File: src/rtl/uart_rx.sv
// 8N1 serial receiver with a 2-flop input synchroniser and mid-bit sampling.
// Define UART_RX_PARITY_EN for 8E1 frames and the extra parity_err output.
module uart_rx #(
    parameter int CLOCK_RATE_HZ   = 100_000_000,
    parameter int BAUD_RATE_HZ    = 10_000_000,
    parameter int CLOCKS_PER_BAUD = CLOCK_RATE_HZ / BAUD_RATE_HZ
) (
    input  logic       clk,
    input  logic       rst,
    input  logic       rx,
    output logic [7:0] data,
    output logic       valid,
    output logic       frame_err,
    output logic       busy
`ifdef UART_RX_PARITY_EN
    ,
    output logic       parity_err
`endif
);

    localparam logic [31:0] HALF_M1 = 32'(CLOCKS_PER_BAUD / 2 - 1);
    localparam logic [31:0] FULL_M1 = 32'(CLOCKS_PER_BAUD - 1);

    typedef enum logic [2:0] {
        S_IDLE,
        S_START,
        S_DATA,
        S_PARITY,
        S_STOP,
        S_BREAK
    } state_t;

    state_t      state;
    state_t      state_nxt;
    logic        rx_meta;
    logic        rx_s;
    logic [31:0] baud_cnt;
    logic [2:0]  bit_cnt;
    logic [7:0]  shift;
    logic        sample;
    logic        stop_ok;
    logic        stop_bad;
`ifdef UART_RX_PARITY_EN
    logic        par_bit;
`endif

    // Synchroniser resets high so a reset looks like an idle line.
    always_ff @(posedge clk) begin
        if (rst) begin
            rx_meta <= 1'b1;
            rx_s    <= 1'b1;
        end else begin
            rx_meta <= rx;
            rx_s    <= rx_meta;
        end
    end

    // Start bit is checked at its middle; every later bit one full bit after that.
    always_comb begin
        case (state)
            S_START:                 sample = (baud_cnt == HALF_M1);
            S_DATA, S_PARITY, S_STOP: sample = (baud_cnt == FULL_M1);
            default:                 sample = 1'b0;
        endcase
    end

    always_ff @(posedge clk) begin
        if (rst) begin
            state    <= S_IDLE;
            baud_cnt <= '0;
            bit_cnt  <= '0;
        end else begin
            state <= state_nxt;
            if (state_nxt != state || sample || state == S_IDLE || state == S_BREAK)
                baud_cnt <= '0;
            else
                baud_cnt <= baud_cnt + 32'd1;
            if (state != S_DATA)
                bit_cnt <= '0;
            else if (sample)
                bit_cnt <= bit_cnt + 3'd1;
        end
    end

    always_comb begin
        state_nxt = state;
        case (state)
            S_IDLE:   if (!rx_s) state_nxt = S_START;
            S_START:  if (sample) state_nxt = rx_s ? S_IDLE : S_DATA;
            S_DATA: begin
                if (sample && bit_cnt == 3'd7) begin
`ifdef UART_RX_PARITY_EN
                    state_nxt = S_PARITY;
`else
                    state_nxt = S_STOP;
`endif
                end
            end
            S_PARITY: if (sample) state_nxt = S_STOP;
            S_STOP:   if (sample) state_nxt = rx_s ? S_IDLE : S_BREAK;
            S_BREAK:  if (rx_s) state_nxt = S_IDLE;
            default:  state_nxt = S_IDLE;
        endcase
    end

    always_comb begin
        busy     = (state != S_IDLE);
        stop_ok  = (state == S_STOP) && sample && rx_s;
        stop_bad = (state == S_STOP) && sample && !rx_s;
    end

    // Bits enter at the MSB side so the first (LSB) bit ends up in shift[0].
    always_ff @(posedge clk) begin
        if (state == S_DATA && sample)
            shift <= {rx_s, shift[7:1]};
    end

`ifdef UART_RX_PARITY_EN
    always_ff @(posedge clk) begin
        if (state == S_PARITY && sample)
            par_bit <= rx_s;
    end
`endif

    always_ff @(posedge clk) begin
        if (rst) begin
            data      <= '0;
            valid     <= 1'b0;
            frame_err <= 1'b0;
`ifdef UART_RX_PARITY_EN
            parity_err <= 1'b0;
`endif
        end else begin
            valid     <= stop_ok;
            frame_err <= stop_bad;
            if (stop_ok)
                data <= shift;
`ifdef UART_RX_PARITY_EN
            parity_err <= stop_ok && (^{shift, par_bit});
`endif
        end
    end

endmodule
File: config.mk
export PLATFORM = ihp-sg13g2
export DESIGN_NAME = uart_rx
export DESIGN_NICKNAME = d
export VERILOG_FILES = /design/src/rtl/uart_rx.sv
export SDC_FILE = /design/constraint.sdc
export NUM_CORES = 1
export LEC_CHECK = 0
export ABC_AREA = 1
export ABC_CLOCK_PERIOD_IN_PS = 3300
export BUFFER_PORTS_ARGS = -buffer_cell sg13g2_buf_1
export CORE_MARGIN = 20
export CORE_UTILIZATION = 64
export DETAILED_ROUTE_END_ITERATION = 12
export PLACE_DENSITY = 0.87
export SLEW_MARGIN = 20
export SYNTH_ARGS = -nofsm -noshare
export SYNTH_HDL_FRONTEND = slang
export SYNTH_SLANG_ARGS = --single-unit
File: constraint.sdc
create_clock -name clk -period 3.3 [get_ports clk]
set_input_delay 0 -clock clk [delete_from_list [all_inputs] [get_ports clk]]
set_output_delay 0 -clock clk [all_outputs]
set_load 0.01 [all_outputs]
File: ihp-sg13g2_excerpts/config.mk
# Excerpt of ihp-sg13g2/config.mk
# A value set with ?= is a default, which the design's own settings replace.
export DONT_USE_CELLS += \
sg13g2_lgcp_1 \
sg13g2_sighold \
sg13g2_slgcp_1 \
sg13g2_dfrbp_2
export MIN_ROUTING_LAYER    ?= Metal2
export MAX_ROUTING_LAYER    ?= Metal5
File: ihp-sg13g2_excerpts/tech.lef
# Excerpt of ihp-sg13g2/lef/sg13g2_tech.lef
LAYER Metal1
  TYPE ROUTING ;
  DIRECTION HORIZONTAL ;
  PITCH 0.42 ;
  WIDTH 0.16 ;
END Metal1
LAYER Metal2
  TYPE ROUTING ;
  DIRECTION VERTICAL ;
  PITCH 0.48 ;
  WIDTH 0.20 ;
END Metal2
LAYER Metal3
  TYPE ROUTING ;
  DIRECTION HORIZONTAL ;
  PITCH 0.42 ;
  WIDTH 0.20 ;
END Metal3
LAYER Metal4
  TYPE ROUTING ;
  DIRECTION VERTICAL ;
  PITCH 0.48 ;
  WIDTH 0.20 ;
END Metal4
LAYER Metal5
  TYPE ROUTING ;
  DIRECTION HORIZONTAL ;
  PITCH 0.42 ;
  WIDTH 0.20 ;
END Metal5
# Excerpt of ihp-sg13g2/lef/sg13g2_stdcell.lef
SITE CoreSite
  CLASS CORE ;
  SIZE 0.48 BY 3.78 ;
END CoreSite
File: ihp-sg13g2_excerpts/setRC.tcl
# Excerpt of ihp-sg13g2/setRC.tcl
# Resistance in kohm and capacitance in pF, per um of wire. Final timing uses extracted values instead.
set_layer_rc -layer Metal2 -resistance 2.53519E-03 -capacitance 1.69121E-04
set_layer_rc -layer Metal3 -resistance 1.54329E-03 -capacitance 1.82832E-04
set_layer_rc -layer Metal4 -resistance 6.31424E-04 -capacitance 1.66454E-04
set_layer_rc -layer Metal5 -resistance 6.84051E-04 -capacitance 8.57431E-05
set_wire_rc -signal -resistance 2.07259E-03 -capacitance 1.73072E-04
set_wire_rc -clock -resistance 2.48603E-03 -capacitance 1.44812E-04
File: ihp-sg13g2_excerpts/cells.lib
/* An excerpt, not the whole library; the values are those that the flow read. Cells: for some kinds
   of gate, the type with the most instances after synthesis (run 1). It also covers part of the
   worst setup path after layout (run 1). Delay tables are given for some arcs of that path, cut to
   the rows and columns near its slews and loads. Of an arc's conditions, only those that set its
   delay on the path are kept. Other cells, attributes and tables are omitted. */
/* ihp-sg13g2/lib/sg13g2_stdcell_typ_1p20V_25C.lib */
library (sg13g2_stdcell_typ_1p20V_25C) {
  delay_model : table_lookup;
  capacitive_load_unit (1,pf);
  leakage_power_unit : "1pW";
  time_unit : "1ns";
  voltage_unit : "1V";
  nom_temperature : 25;
  nom_voltage : 1.2;
  operating_conditions (sg13g2_stdcell_typ_1p20V_25C) {
    process : 1;
    temperature : 25;
    voltage : 1.2;
  }
  lu_table_template (TIMING_DELAY_7x7ds1) {
    variable_1 : input_net_transition;
    variable_2 : total_output_net_capacitance;
  }
  cell (sg13g2_a21o_1) {
    area : 12.7008;
    pin (X) {
      direction : "output";
      function : "((A1*A2)+B1)";
      timing () {
        related_pin : "A1";
        timing_sense : positive_unate;
        timing_type : combinational;
        when : "!B1";
        cell_rise (TIMING_DELAY_7x7ds1) {
          index_1 ("0.0186, 0.0966");
          index_2 ("0.001, 0.0234");
          values ( \
            "0.0807687, 0.15146", \
            "0.116643, 0.187459" \
          );
        }
      }
    }
    pin (A1) {
      direction : "input";
      capacitance : 0.00271758;
      rise_capacitance : 0.00270998;
      fall_capacitance : 0.00272519;
    }
    pin (A2) {
      direction : "input";
      capacitance : 0.00280734;
      rise_capacitance : 0.00285139;
      fall_capacitance : 0.00276328;
    }
    pin (B1) {
      direction : "input";
      capacitance : 0.00263163;
      rise_capacitance : 0.00269596;
      fall_capacitance : 0.00256731;
    }
  }
  cell (sg13g2_and3_1) {
    area : 12.7008;
    pin (X) {
      direction : "output";
      function : "(A*B*C)";
      timing () {
        related_pin : "A";
        timing_sense : positive_unate;
        timing_type : combinational;
        cell_rise (TIMING_DELAY_7x7ds1) {
          index_1 ("0.0186, 0.0966, 0.174");
          index_2 ("0.001, 0.0234, 0.039");
          values ( \
            "0.0899004, 0.165508, 0.209471", \
            "0.1217, 0.197818, 0.242069", \
            "0.144849, 0.222502, 0.266775" \
          );
        }
      }
    }
    pin (A) {
      direction : "input";
      capacitance : 0.00253572;
      rise_capacitance : 0.0025286;
      fall_capacitance : 0.00254283;
    }
    pin (B) {
      direction : "input";
      capacitance : 0.00251441;
      rise_capacitance : 0.00255653;
      fall_capacitance : 0.00247229;
    }
    pin (C) {
      direction : "input";
      capacitance : 0.00252248;
      rise_capacitance : 0.00257661;
      fall_capacitance : 0.00246835;
    }
  }
  cell (sg13g2_dfrbpq_1) {
    area : 48.9888;
    cell_leakage_power : 510.516;
    pin (Q) {
      direction : "output";
      function : "IQ";
      timing () {
        related_pin : "CLK";
        timing_sense : non_unate;
        timing_type : rising_edge;
        cell_rise (TIMING_DELAY_7x7ds1) {
          index_1 ("0.0186, 0.0966");
          index_2 ("0.001, 0.0234, 0.039");
          values ( \
            "0.156312, 0.221556, 0.264872", \
            "0.193883, 0.259702, 0.303134" \
          );
        }
      }
    }
    pin (CLK) {
      direction : "input";
      capacitance : 0.00276968;
      rise_capacitance : 0.00296935;
      fall_capacitance : 0.00253673;
    }
    pin (D) {
      direction : "input";
      capacitance : 0.00141962;
      rise_capacitance : 0.00140953;
      fall_capacitance : 0.00142972;
    }
    pin (RESET_B) {
      direction : "input";
      capacitance : 0.00508666;
      rise_capacitance : 0.00509659;
      fall_capacitance : 0.00507838;
    }
    ff (IQ,IQN) {
      clear : "RESET_B'";
      clocked_on : "CLK";
      next_state : "D";
    }
  }
  cell (sg13g2_inv_1) {
    area : 5.4432;
    cell_leakage_power : 63.0032;
    pin (Y) {
      direction : "output";
      function : "!(A)";
    }
    pin (A) {
      direction : "input";
      capacitance : 0.00286745;
      rise_capacitance : 0.0029192;
      fall_capacitance : 0.00281571;
    }
  }
  cell (sg13g2_nor2_1) {
    area : 7.2576;
    cell_leakage_power : 82.9235;
    pin (Y) {
      direction : "output";
      function : "!(A+B)";
    }
    pin (A) {
      direction : "input";
      capacitance : 0.00304068;
      rise_capacitance : 0.00301218;
      fall_capacitance : 0.00306918;
    }
    pin (B) {
      direction : "input";
      capacitance : 0.00291906;
      rise_capacitance : 0.00299277;
      fall_capacitance : 0.00284534;
    }
  }
  cell (sg13g2_nor2b_1) {
    area : 9.072;
    pin (Y) {
      direction : "output";
      function : "!(A+!B_N)";
      timing () {
        related_pin : "A";
        timing_sense : negative_unate;
        timing_type : combinational;
        cell_rise (TIMING_DELAY_7x7ds1) {
          index_1 ("0.0186, 0.0966, 0.174");
          index_2 ("0.001, 0.0234, 0.039");
          values ( \
            "0.035322, 0.168088, 0.258256", \
            "0.0582541, 0.20336, 0.293643", \
            "0.0706163, 0.236802, 0.328509" \
          );
        }
      }
    }
    pin (A) {
      direction : "input";
      capacitance : 0.00292348;
      rise_capacitance : 0.00299738;
      fall_capacitance : 0.00284958;
    }
    pin (B_N) {
      direction : "input";
      capacitance : 0.00226593;
      rise_capacitance : 0.00229613;
      fall_capacitance : 0.00223574;
    }
  }
  cell (sg13g2_o21ai_1) {
    area : 9.072;
    pin (Y) {
      direction : "output";
      function : "!((A1+A2)*B1)";
      timing () {
        related_pin : "A2";
        timing_sense : negative_unate;
        timing_type : combinational;
        cell_fall (TIMING_DELAY_7x7ds1) {
          index_1 ("0.0966, 0.174, 0.3294");
          index_2 ("0.001, 0.0234");
          values ( \
            "0.0625656, 0.168741", \
            "0.0752713, 0.197652", \
            "0.0903018, 0.244209" \
          );
        }
      }
    }
    pin (A1) {
      direction : "input";
      capacitance : 0.00337155;
      rise_capacitance : 0.00346418;
      fall_capacitance : 0.00327892;
    }
    pin (A2) {
      direction : "input";
      capacitance : 0.0033406;
      rise_capacitance : 0.00352754;
      fall_capacitance : 0.00315366;
    }
    pin (B1) {
      direction : "input";
      capacitance : 0.00320963;
      rise_capacitance : 0.00329962;
      fall_capacitance : 0.00311964;
    }
  }
}
Yosys cells after proc, flatten, opt, wreduce, memory -nomap -nowiden
Index checks and enable logic that the tools add are counted.
{"block": "classes", "n_addsub": 2, "mul": 0, "n_div": 0, "order_cmp": 0, "n_eq_ne": 10, "shift": 0, "muxes": 10, "bitwise": 0, "reduce_logical": 14}
{"operator": "adder 32 x 1 -> 32 bit, second input constant", "count": 1}
{"operator": "== test 32 x 3 -> 1 bit, second input constant", "count": 1}
{"operator": "== test 32 x 4 -> 1 bit, second input constant", "count": 1}
{"operator": "two-way mux 3 bit", "count": 7}
{"operator": "case mux 3 bit (6 select lines)", "count": 1}
{"operator": "== test 3 bit, second input constant", "count": 3}
{"operator": "== test 3 x 2 -> 1 bit, second input constant", "count": 2}
{"operator": "logical AND 1 bit", "count": 5}
{"operator": "OR reduction 2 bit", "count": 2}
{"operator": "adder 3 x 1 -> 3 bit, second input constant", "count": 1}
{"operator": "== test 3 x 1 -> 1 bit, second input constant", "count": 1}
{"operator": "logical NOT 3 bit", "count": 1}
{"operator": "logical OR 1 bit", "count": 3}
{"operator": "inequality test 3 x 2 -> 1 bit, second input constant", "count": 1}
{"operator": "inequality test 3 bit", "count": 1}
{"operator": "nonzero test 3 bit", "count": 1}
{"operator": "OR reduction 3 bit", "count": 1}
{"operator": "two-way mux 2 bit", "count": 1}
{"operator": "case mux 1 bit (2 select lines)", "count": 1}
{"operator": "logical NOT 1 bit", "count": 1}
{"block": "totals", "reg_bits": 58, "latchBits": 0, "mem_bits_rw": 0, "mem_bits_ro": 0, "in_bits": 3, "mem_count": 0}

Depth between registers and ports, before layout
Gate-level depths: netlist (run 1).
{"block": "depth", "ltp_word": 11, "mapped_depth": 18}

Least setup slack after synthesis (run 1)
Ideal clock, no wire load.
{"block": "synth_timing", "path_kind": "flip-flop to flip-flop", "from": "reg baud_cnt[0]", "to": "reg baud_cnt[30]", "arrival_ns": 1.824, "path_slack_ns": 1.356, "path_stages_with_launch": 15, "path_buffers": 0, "period_less_slack_ns": 1.944, "cell_sequence": "dfrbpq_1 > nand2_2 > nor2_2 > nand4_1 > nor3_2 > nand4_1 > nor3_2 > nand4_1 > nor3_2 > nand3_1 > nor2b_2 > nand2_2 > nor3_2 > nor2_1 > nor2_1"}
{"block": "synth_via", "elab_chain_len": 10}
{"item": "from (decl)", "line": "37", "rtl": "logic [31:0] baud_cnt;"}
{"item": "from (signal assigned)", "line": "77", "rtl": "baud_cnt <= baud_cnt + 32'd1;"}
{"item": "== test 32 x 4 -> 1 bit or == test 32 x 3 -> 1 bit (tied branches)", "line": "62, 61"}
{"item": "case mux 1 bit (2 select lines)", "line": "60", "rtl": "case (state)"}
{"item": "logical AND 1 bit", "line": "91", "rtl": "if (sample && bit_cnt == 3'd7) begin"}
{"item": "two-way mux 3 bit", "line": "91"}
{"item": "case mux 3 bit (6 select lines)", "line": "87", "rtl": "case (state)"}
{"item": "inequality test 3 bit", "line": "74", "rtl": "if (state_nxt != state || sample || state == S_IDLE || state == S_BREAK)"}
{"item": "logical OR 1 bit (3 in a row)", "line": "74"}
{"item": "OR reduction 2 bit (no line)"}
Parallel ways exist; a longest one is shown, timed or not.
A chain may end at the register's enable or synchronous reset.

Final worst setup path (run 1)
{"block": "layout_timing", "from": "reg state[2]", "to": "reg baud_cnt[27]"}
{"block": "layout_via", "elab_chain_len": 11}
{"item": "from (decl)", "line": "33", "rtl": "state_t state;"}
{"item": "from (signal assigned)", "line": "73", "rtl": "state <= state_nxt;"}
{"item": "== test 3 bit or == test 3 x 2 -> 1 bit (tied branches)", "line": "60, 87"}
{"item": "OR reduction 3 bit", "line": "60"}
{"item": "case mux 1 bit (2 select lines)", "line": "60"}
{"item": "logical AND 1 bit", "line": "91"}
{"item": "two-way mux 3 bit", "line": "91"}
{"item": "case mux 3 bit (6 select lines)", "line": "87"}
{"item": "inequality test 3 bit", "line": "74"}
{"item": "logical OR 1 bit (2 in a row)", "line": "74"}
{"item": "logical OR 1 bit *", "line": "74"}
{"item": "OR reduction 2 bit (no line) *"}
Every way passes the cells marked *; elsewhere a longest branch is shown, timed or not.

Cells and area after synthesis (run 1), for the excerpt's cell types
{"cell_type": "dfrbpq_1", "count": 58, "area_um2": 2841.4}
{"cell_type": "nor2_1", "count": 57, "area_um2": 413.7}
{"cell_type": "inv_1", "count": 48, "area_um2": 261.3}
{"cell_type": "o21ai_1", "count": 11, "area_um2": 99.8}
{"cell_type": "nor2b_1", "count": 8, "area_um2": 72.6}
{"cell_type": "a21o_1", "count": 1, "area_um2": 12.7}
{"cell_type": "and3_1", "count": 1, "area_um2": 12.7}
{"cell_type": "types not in the excerpt (18)", "count": 126, "area_um2": 1177.5}
{"cell_type": "all cells", "count": 310, "area_um2": 4891.6}

Cell delays on the worst setup path of the routed design (run 1)
With extracted wires. A load is pins plus wire; the timer also models wire resistance, so a delay can differ from the table's value at that load.
{"block": "layout_launch", "path_kind": "flip-flop to flip-flop", "launch_clk_at_ns": 0.3232}
{"cell_type": "dfrbpq_1", "pins": "CLK to Q", "edges": "rise to rise", "wire_delay_in_ns": 0.0000, "input_slew_ns": 0.0301, "load_pF": 0.0207, "cell_delay_ns": 0.2193, "out_arrival_ns": 0.5425}
{"cell_type": "inv_1", "pins": "A to Y", "edges": "rise to fall", "wire_delay_in_ns": 0.0003, "input_slew_ns": 0.0915, "load_pF": 0.0127, "cell_delay_ns": 0.0781, "out_arrival_ns": 0.6209}
{"cell_type": "nor3_1", "pins": "C to Y", "edges": "fall to rise", "wire_delay_in_ns": 0.0001, "input_slew_ns": 0.0583, "load_pF": 0.0127, "cell_delay_ns": 0.1741, "out_arrival_ns": 0.7950}
{"cell_type": "nor2_1", "pins": "B to Y", "edges": "rise to fall", "wire_delay_in_ns": 0.0001, "input_slew_ns": 0.1921, "load_pF": 0.0095, "cell_delay_ns": 0.0957, "out_arrival_ns": 0.8908}
{"cell_type": "inv_1", "pins": "A to Y", "edges": "fall to rise", "wire_delay_in_ns": 0.0001, "input_slew_ns": 0.0671, "load_pF": 0.0077, "cell_delay_ns": 0.0559, "out_arrival_ns": 0.9468}
{"cell_type": "a21o_1", "pins": "A1 to X", "edges": "rise to rise", "wire_delay_in_ns": 0.0000, "input_slew_ns": 0.0464, "load_pF": 0.0095, "cell_delay_ns": 0.1203, "out_arrival_ns": 1.0672}
{"cell_type": "nand3_1", "pins": "A to Y", "edges": "rise to fall", "wire_delay_in_ns": 0.0001, "input_slew_ns": 0.0520, "load_pF": 0.0034, "cell_delay_ns": 0.0699, "out_arrival_ns": 1.1372}
{"cell_type": "nor2_1", "pins": "B to Y", "edges": "fall to rise", "wire_delay_in_ns": 0.0000, "input_slew_ns": 0.0784, "load_pF": 0.0190, "cell_delay_ns": 0.1666, "out_arrival_ns": 1.3038}
{"cell_type": "nand2_1", "pins": "A to Y", "edges": "rise to fall", "wire_delay_in_ns": 0.0002, "input_slew_ns": 0.1742, "load_pF": 0.0113, "cell_delay_ns": 0.1282, "out_arrival_ns": 1.4322}
{"cell_type": "nor2b_1", "pins": "A to Y", "edges": "fall to rise", "wire_delay_in_ns": 0.0001, "input_slew_ns": 0.0997, "load_pF": 0.0115, "cell_delay_ns": 0.1270, "out_arrival_ns": 1.5593}
{"cell_type": "nand2_1", "pins": "A to Y", "edges": "rise to fall", "wire_delay_in_ns": 0.0000, "input_slew_ns": 0.1222, "load_pF": 0.0089, "cell_delay_ns": 0.0996, "out_arrival_ns": 1.6589}
{"cell_type": "nor2b_1", "pins": "A to Y", "edges": "fall to rise", "wire_delay_in_ns": 0.0000, "input_slew_ns": 0.0765, "load_pF": 0.0094, "cell_delay_ns": 0.1057, "out_arrival_ns": 1.7646}
{"cell_type": "o21ai_1", "pins": "A2 to Y", "edges": "rise to fall", "wire_delay_in_ns": 0.0001, "input_slew_ns": 0.1005, "load_pF": 0.0091, "cell_delay_ns": 0.1019, "out_arrival_ns": 1.8666}
{"cell_type": "nand2_1", "pins": "A to Y", "edges": "fall to rise", "wire_delay_in_ns": 0.0001, "input_slew_ns": 0.0770, "load_pF": 0.0108, "cell_delay_ns": 0.0734, "out_arrival_ns": 1.9402}
{"cell_type": "and3_1", "pins": "A to X", "edges": "rise to rise", "wire_delay_in_ns": 0.0001, "input_slew_ns": 0.0636, "load_pF": 0.0037, "cell_delay_ns": 0.1176, "out_arrival_ns": 2.0579}
{"cell_type": "nor2b_1", "pins": "A to Y", "edges": "rise to fall", "wire_delay_in_ns": 0.0000, "input_slew_ns": 0.0351, "load_pF": 0.0151, "cell_delay_ns": 0.0621, "out_arrival_ns": 2.1200}
{"cell_type": "inv_1", "pins": "A to Y", "edges": "fall to rise", "wire_delay_in_ns": 0.0001, "input_slew_ns": 0.0585, "load_pF": 0.0295, "cell_delay_ns": 0.1237, "out_arrival_ns": 2.2438}
{"cell_type": "buf_1", "pins": "A to X", "edges": "rise to rise", "wire_delay_in_ns": 0.0001, "input_slew_ns": 0.1268, "load_pF": 0.0255, "cell_delay_ns": 0.1635, "out_arrival_ns": 2.4075}
{"cell_type": "buf_1", "pins": "A to X", "edges": "rise to rise", "wire_delay_in_ns": 0.0002, "input_slew_ns": 0.1106, "load_pF": 0.0320, "cell_delay_ns": 0.1769, "out_arrival_ns": 2.5846}
{"cell_type": "nor3_1", "pins": "B to Y", "edges": "rise to fall", "wire_delay_in_ns": 0.0007, "input_slew_ns": 0.1365, "load_pF": 0.0022, "cell_delay_ns": 0.0678, "out_arrival_ns": 2.6531}
{"block": "layout_capture", "arrival_ns": 2.6531, "required_ns": 3.4967, "path_slack_ns": 0.8436}

==> metrics.cfg, run 1 <==
[final_layout]
fin_cells = 408
drive_gt1_share_pct = 6.863
fin_nets = 407
antenna_cells_inserted = 0
areaGrowthSynthToFinish_pct = 20.18
finish.utilization_pct = 81.37

[cts]
insertion_delay_ps = 330
postCtsSetupRepairBufs = 0
ctsRootBufferMaster = buf_4
ctsHtreeMaxLevel = 4
clk_pin_slew_ps = 30
cts_buffer_depth = 2
cts_tree = done
cts_buffers = 17
cts_num_sinks = 58

[worst_setup_path]
cp_max_fo = 7
crit_path_start_kind = register
cpMaxStageDelayCell = dfrbpq_1
crit_arrival_ps = 2650
required_ps = 3500
critPathLaunch = state[2]
cp_cell_sequence = inv_1 > nor3_1 > nor2_1 > inv_1 > a21o_1 > nand3_1 > nor2_1 > nand2_1 > nor2b_1 > nand2_1 > nor2b_1 > o21ai_1 > nand2_1 > and3_1 > nor2b_1 > inv_1 > buf_1 > buf_1 > nor3_1
cpPeakStageDelay_ps = 220
end_kind = register
r2r-start = state[2]
crit_type = register to register

[grt]
grt_antenna_before_repair = 0
grt_pass1_wl_um = 12350
track_usage_pct = 6.950
grt_max_degree = 17
overflow = 0
grt_pass1_vias = 2145

[timing]
final_hold_viol_count = 0
drv_slew = 0
finalCritPeriodShare_pct = 74.44
drv_fanout = 1
worst_pin_slew_ps = 661.8
whs_ps = 200.2
fmax_ghz = 0.4071
period_needed_ps = 2456
slew_headroom_pct = 73.60
tns_ps = 0
fin_skew_ps = 4.177
rsz0062_at_grt = false
finalSetupViolations = 0

[pwr]
power_switching_w = 0.0002167
ir_drop_uv = 1610
p_seq_share_pct = 61.8
clockPowerShare_pct = 36.8
power.leakage_nw = 118.4
power_frac_comb_pct = 1.5
internal-power_w = 0.001328
powerDensity_nw_per_um2 = 262.7
switching_share_pct = 14.03

[route]
wl_per_cell_um = 18.03
first_iter_violations = 141
routed_wl_um = 7357
drtAntennaViolNets = 0
drc = 0
drt-vias-per-instance = 5.368
drt_first_pass_iters = 4
num_vias = 2190

[yosys]
synth-xor-area-share_pct = 0.2967
synthMuxAreaShare_pct = 0
synth_flop_cell = dfrbpq_1
yosys.area_share.simple_pct = 29.34
syn_inst = 310
syn_area_per_cell_sq_um = 15.78
ys_warn_count = 1
ys_types = 25
synth_comb_area_leader = simple AND/OR/NAND/NOR gates
netlist_area_sq_um = 4892
synth-seq-area-share_pct = 58.09
synth_compound_area_share_pct = 6.045
synth_seq_cells = 58

[worst_hold_path]
hold_start = rx
hold_class = input pin to register

[floorplan]
num_io_pins = 14
core_sq_um = 7225
dieWidth_um = 127.4
start_util_pct = 67.70
die_area_sq_um = 16240
die_h_um = 127.4
n_tap_cell = 0
rows = 22

[run_status]
status = finished, violations left
violations = max-fanout violations

[place]
hpwlAfterDp_um = 5455
gp_congestion = 0.4629
io_buffers = 13
place_inst = 383

[flow_run]
cap_violations = 0

routing by layer:
metal	wire length (um)	track usage, %
Metal2	4185	18.86
Metal3	2966	10.06
Metal4	172	0
Metal5	33	0
placed cells by master (no fill, tap or decap), drive strengths merged, types with 2 or more instances in the layout:
cell,count
nor2,60
dfrbpq,58
tiehi,58
inv,54
nor3,43
buf,38
nand2,23
a21oi,19
o21ai,11
nand3,9
nor2b,9
nand4,6
nor4,6
nand2b,5
dlygate4sd3,2
registers in the layout, indices dropped and copies added (netlist names):
name and count:
baud_cnt 32, bit_cnt 3, shift 8, valid 1, rx_meta 1, state 3, data 8, rx_s 1
frame_err 1
power by group through the flow:
stage / combinational, W / sequential (W) / clock [W]
6_report: 0.0000226 / 0.000954 / 0.000568
4_1_cts: 0.0000212 / 0.000954 / 0.000578
3_5_place_dp: 0.0000194 / 0.000963 / 0
3_3_place_gp: 0.0000191 / 0.000963 / 0
5_1_grt: 0.0000263 / 0.000953 / 0.000609
2_1_floorplan: 0.0000152 / 0.000963 / 0
synthesized netlist by cell type (3+ instances only):
master | n | area [sq um]
a21oi_1 | 19 | 172.4
buf_1 | 5 | 36.29
dfrbpq_1 | 58 | 2841
inv_1 | 48 | 261.3
nand2_1 | 20 | 145.2
nand2_2 | 3 | 32.66
nand2b_1 | 5 | 45.36
nand3_1 | 9 | 81.65
nand4_1 | 6 | 65.32
nor2_1 | 57 | 413.7
nor2_2 | 3 | 32.66
nor2b_1 | 8 | 72.58
nor3_1 | 39 | 353.8
nor3_2 | 4 | 65.32
nor4_1 | 6 | 65.32
o21ai_1 | 11 | 99.79
repair_timing:
item | 4_1_cts | 5_1_grt
hold buffers | 2 | 0
endpoints found under the hold margin | 6 | 0
gates resized for setup | 0 | 0
critical path: cells and delay by family, from the launching register on:
| kind | cells | cell delay [ps] |
|---|---|---|
| flops | 1 | 220 |
| compound gates | 2 | 220 |
| buf+inv | 5 | 600 |
| simple gates | 12 | 1300 |
final timing paths:
check / end / slack [ps] / cells after the start
max: baud_cnt[27] / 840 / 19
min: rx_meta / 200 / 3
max reg2reg: baud_cnt[27] / 840 / 19
min reg2reg: rx_s / 260 / 1
final cells by class:
type                    count  area, sq um
repair buffers             23        185.1
clock inverters             6        32.66
multi-input cells         198         1745
fillers                   277         1346
inverters                  48        261.3
flip-flops and latches     58         2841
tie cells                  58        420.9
clock buffers              17        391.9
cell families after synthesis:
family,Yosys count
AO/OA/AOI/OAI,32
XOR/XNOR,1
buffers and inverters,53
flip-flops,58
other,1
AND/OR/NAND/NOR,165
metrics by stage:
| step | total power, W | cell area, sq um | worst slack [ps] |
|---|---|---|---|
| finish | 0.001544 | 5879 | 843.6 |
| global route | 0.001589 | 5879 | 552.3 |
| CTS | 0.001553 | 5879 | 860.6 |
| detailed placement | 0.0009826 | 5421 | 908.4 |
| global placement | 0.0009822 | 5421 | 1003 |
| floorplan | 0.0009780 | 5305 | 1356 |
No activity file was read; power rests on OpenSTA's default activity.
==> inputs of run 2 (changes only) <==
- ABC_CLOCK_PERIOD_IN_PS: 3300 -> 2400
- CORE_UTILIZATION: 64 -> 59
- PLACE_DENSITY: 0.87 -> 0.81
- clock period: 3.3 -> 2.4 ns (I/O delays scaled with it)
==> run 2 against run 1 <==
The run still ends with max-fanout violations unresolved. Count of clock-buffer cells in the layout stayed put. Via count is 1.4% lower. Clock skew is 1.7 ps lower. Power is 37% higher. Worst hold slack worse by 2.4 ps. First-iteration DRC count is 13% lower. Sequential share of layout area is 0.66 points lower. Global-route usage is 0.89 points lower. Combinational power is 35% higher. Fmax is 10% higher.
==> metrics.cfg, run 2 (synthesized netlist as in run 1, its figures left out) <==
[floorplan]
start_util_pct = 62.02
die_h_um = 131.1
num_io_pins = 14
die_area_sq_um = 17180
n_tap_cell = 0
rows = 23
core_sq_um = 7887
dieWidth_um = 131.1

[timing]
final_hold_viol_count = 0
finalCritPeriodShare_pct = 92.72
fmax_ghz = 0.4494
fin_skew_ps = 2.472
finalSetupViolations = 0
slew_headroom_pct = 90.60
drv_fanout = 1
worst_pin_slew_ps = 235.7
period_needed_ps = 2225
whs_ps = 197.8
drv_slew = 0

[worst_setup_path]
crit_arrival_ps = 2420
cp_num_buf_inv = 0
end_kind = register
crit_path_end = baud_cnt[27]
r2r-end = baud_cnt[27]
cpMaxStageDelayCell = nand4_1
required_ps = 2590
rrSetupSlack_ps = 170
r2r_cells = 14
crit_type = register to register
critPathLaunch = baud_cnt[1]
r2r-start = baud_cnt[1]
cpPeakStageDelay_ps = 220
cp_max_fo = 4
crit_path_start_kind = register
crit_family = simple AND/OR/NAND/NOR gates
crit_cells = 14
cp_cell_sequence = nand2_2 > nor2_2 > nand4_1 > nor3_2 > nand4_1 > nor3_2 > nand4_1 > nor3_2 > nand3_1 > nor2b_2 > nand2_2 > nor2_2 > nor2_1 > nor3_1

[cts]
insertion_delay_ps = 330
cts_buffer_depth = 2
cts_buffers = 17
ctsHtreeMaxLevel = 4
cts_num_sinks = 58
ctsRootBufferMaster = buf_4
clk_pin_slew_ps = 30
cts_tree = done

[route]
drc = 0
routed_wl_um = 6948
num_vias = 2159
drt_first_pass_iters = 4
drt-vias-per-instance = 5.202
drtAntennaViolNets = 0
wl_per_cell_um = 16.74
first_iter_violations = 123

[final_layout]
fin_nets = 414
antenna_cells_inserted = 0
areaGrowthSynthToFinish_pct = 21.85
top_regs = baud_cnt x32, data x8, shift x8
drive_gt1_share_pct = 8.193
design_area_sq_um = 5960
top_register = baud_cnt
largest_reg_flops = 32
final_cell_mix = dfrbpq_1, tiehi, nor2_1

[grt]
grt_pass1_vias = 2139
grt_max_degree = 17
overflow = 0
track_usage_pct = 6.064
grt_pass1_wl_um = 11660
grt_antenna_before_repair = 0

[place]
gp_congestion = 0.4749
placed_cell_area_sq_um = 5421
hpwlAfterDp_um = 5175
io_buffers = 13

[run_status]
violations = max-fanout violations
status = finished, violations left

[flow_run]
cap_violations = 0

[pwr]
power.leakage_nw = 150.6
ir_drop_uv = 5268
powerDensity_nw_per_um2 = 355.6

[worst_hold_path]
hold_class = input pin to register

==> run 2: metrics by stage <==
step | utilization, % | setup TNS [ps] | setup WS, ps | total power [W] | std cells
after global placement | 68.74 | 0 | 165.1 | 0.001350 | 383
after global routing | 75.57 | -224.8 | -66.93 | 0.002183 | 415
after detailed placement | 68.74 | 0 | 115.5 | 0.001351 | 383
after floorplan | - | 0 | 456.1 | 0.001345 | 367
final | 75.57 | 0 | 174.7 | 0.002120 | 415
after CTS | 74.53 | 0 | 94.96 | 0.002134 | 408
==> run 2: repair_timing <==
action / in CTS / in global routing
hold buffers: 2 / 0
setup buffers: 0 / 7
endpoints found under the hold margin: 6 / 0
endpoints found under the setup margin: 0 / 28
gates resized for setup: 0 / 6
==> run 2: worst min-delay path by stage <==
stage / startpoint / endpoint / slack, ps / cells past startpoint
after floorplan: rst / state[1] / 50 / 1
after global placement: rx / rx_meta / 150 / 2
after detailed placement: rx / rx_meta / 160 / 2
after CTS: rx / rx_meta / 180 / 3
after global routing: rx / rx_meta / 190 / 3
final: rx / rx_meta / 200 / 3
==> run 2: cell type report <==
| class | instances | area [sq um] |
|---|---|---|
| Sequential cell | 58 | 2841 |
| Clock buffer | 17 | 391.9 |
| Multi-Input combinational cell | 198 | 1771 |
| Timing Repair Buffer | 30 | 241.3 |
| Tie cell | 58 | 420.9 |
| Clock inverter | 6 | 32.66 |
| Inverter | 48 | 261.3 |
| Fill cell | 348 | 1927 |
==> run 2: worst reg2reg max path: cells and delay by family (launching register included) <==
kind,cells,stage delay (ps)
flip-flops,1,210
AND/OR/NAND/NOR,14,1870
==> run 2: power breakdown <==
| part | switching (W) | internal, W |
|---|---|---|
| Clock | 0.000269 | 0.000508 |
| Combinational | 0.0000225 | 0.00000796 |
| Sequential | 0.00000215 | 0.00131 |
| Total | 0.000293 | 0.00183 |
==> run 2: metal layers <==
layer	vias to the layer above	routed length [um]	track usage, %
Metal1	1204	-	-
Metal5	-	0	0
Metal3	26	3012	9.534
Metal2	929	3821	15.48
Metal4	0	114	0
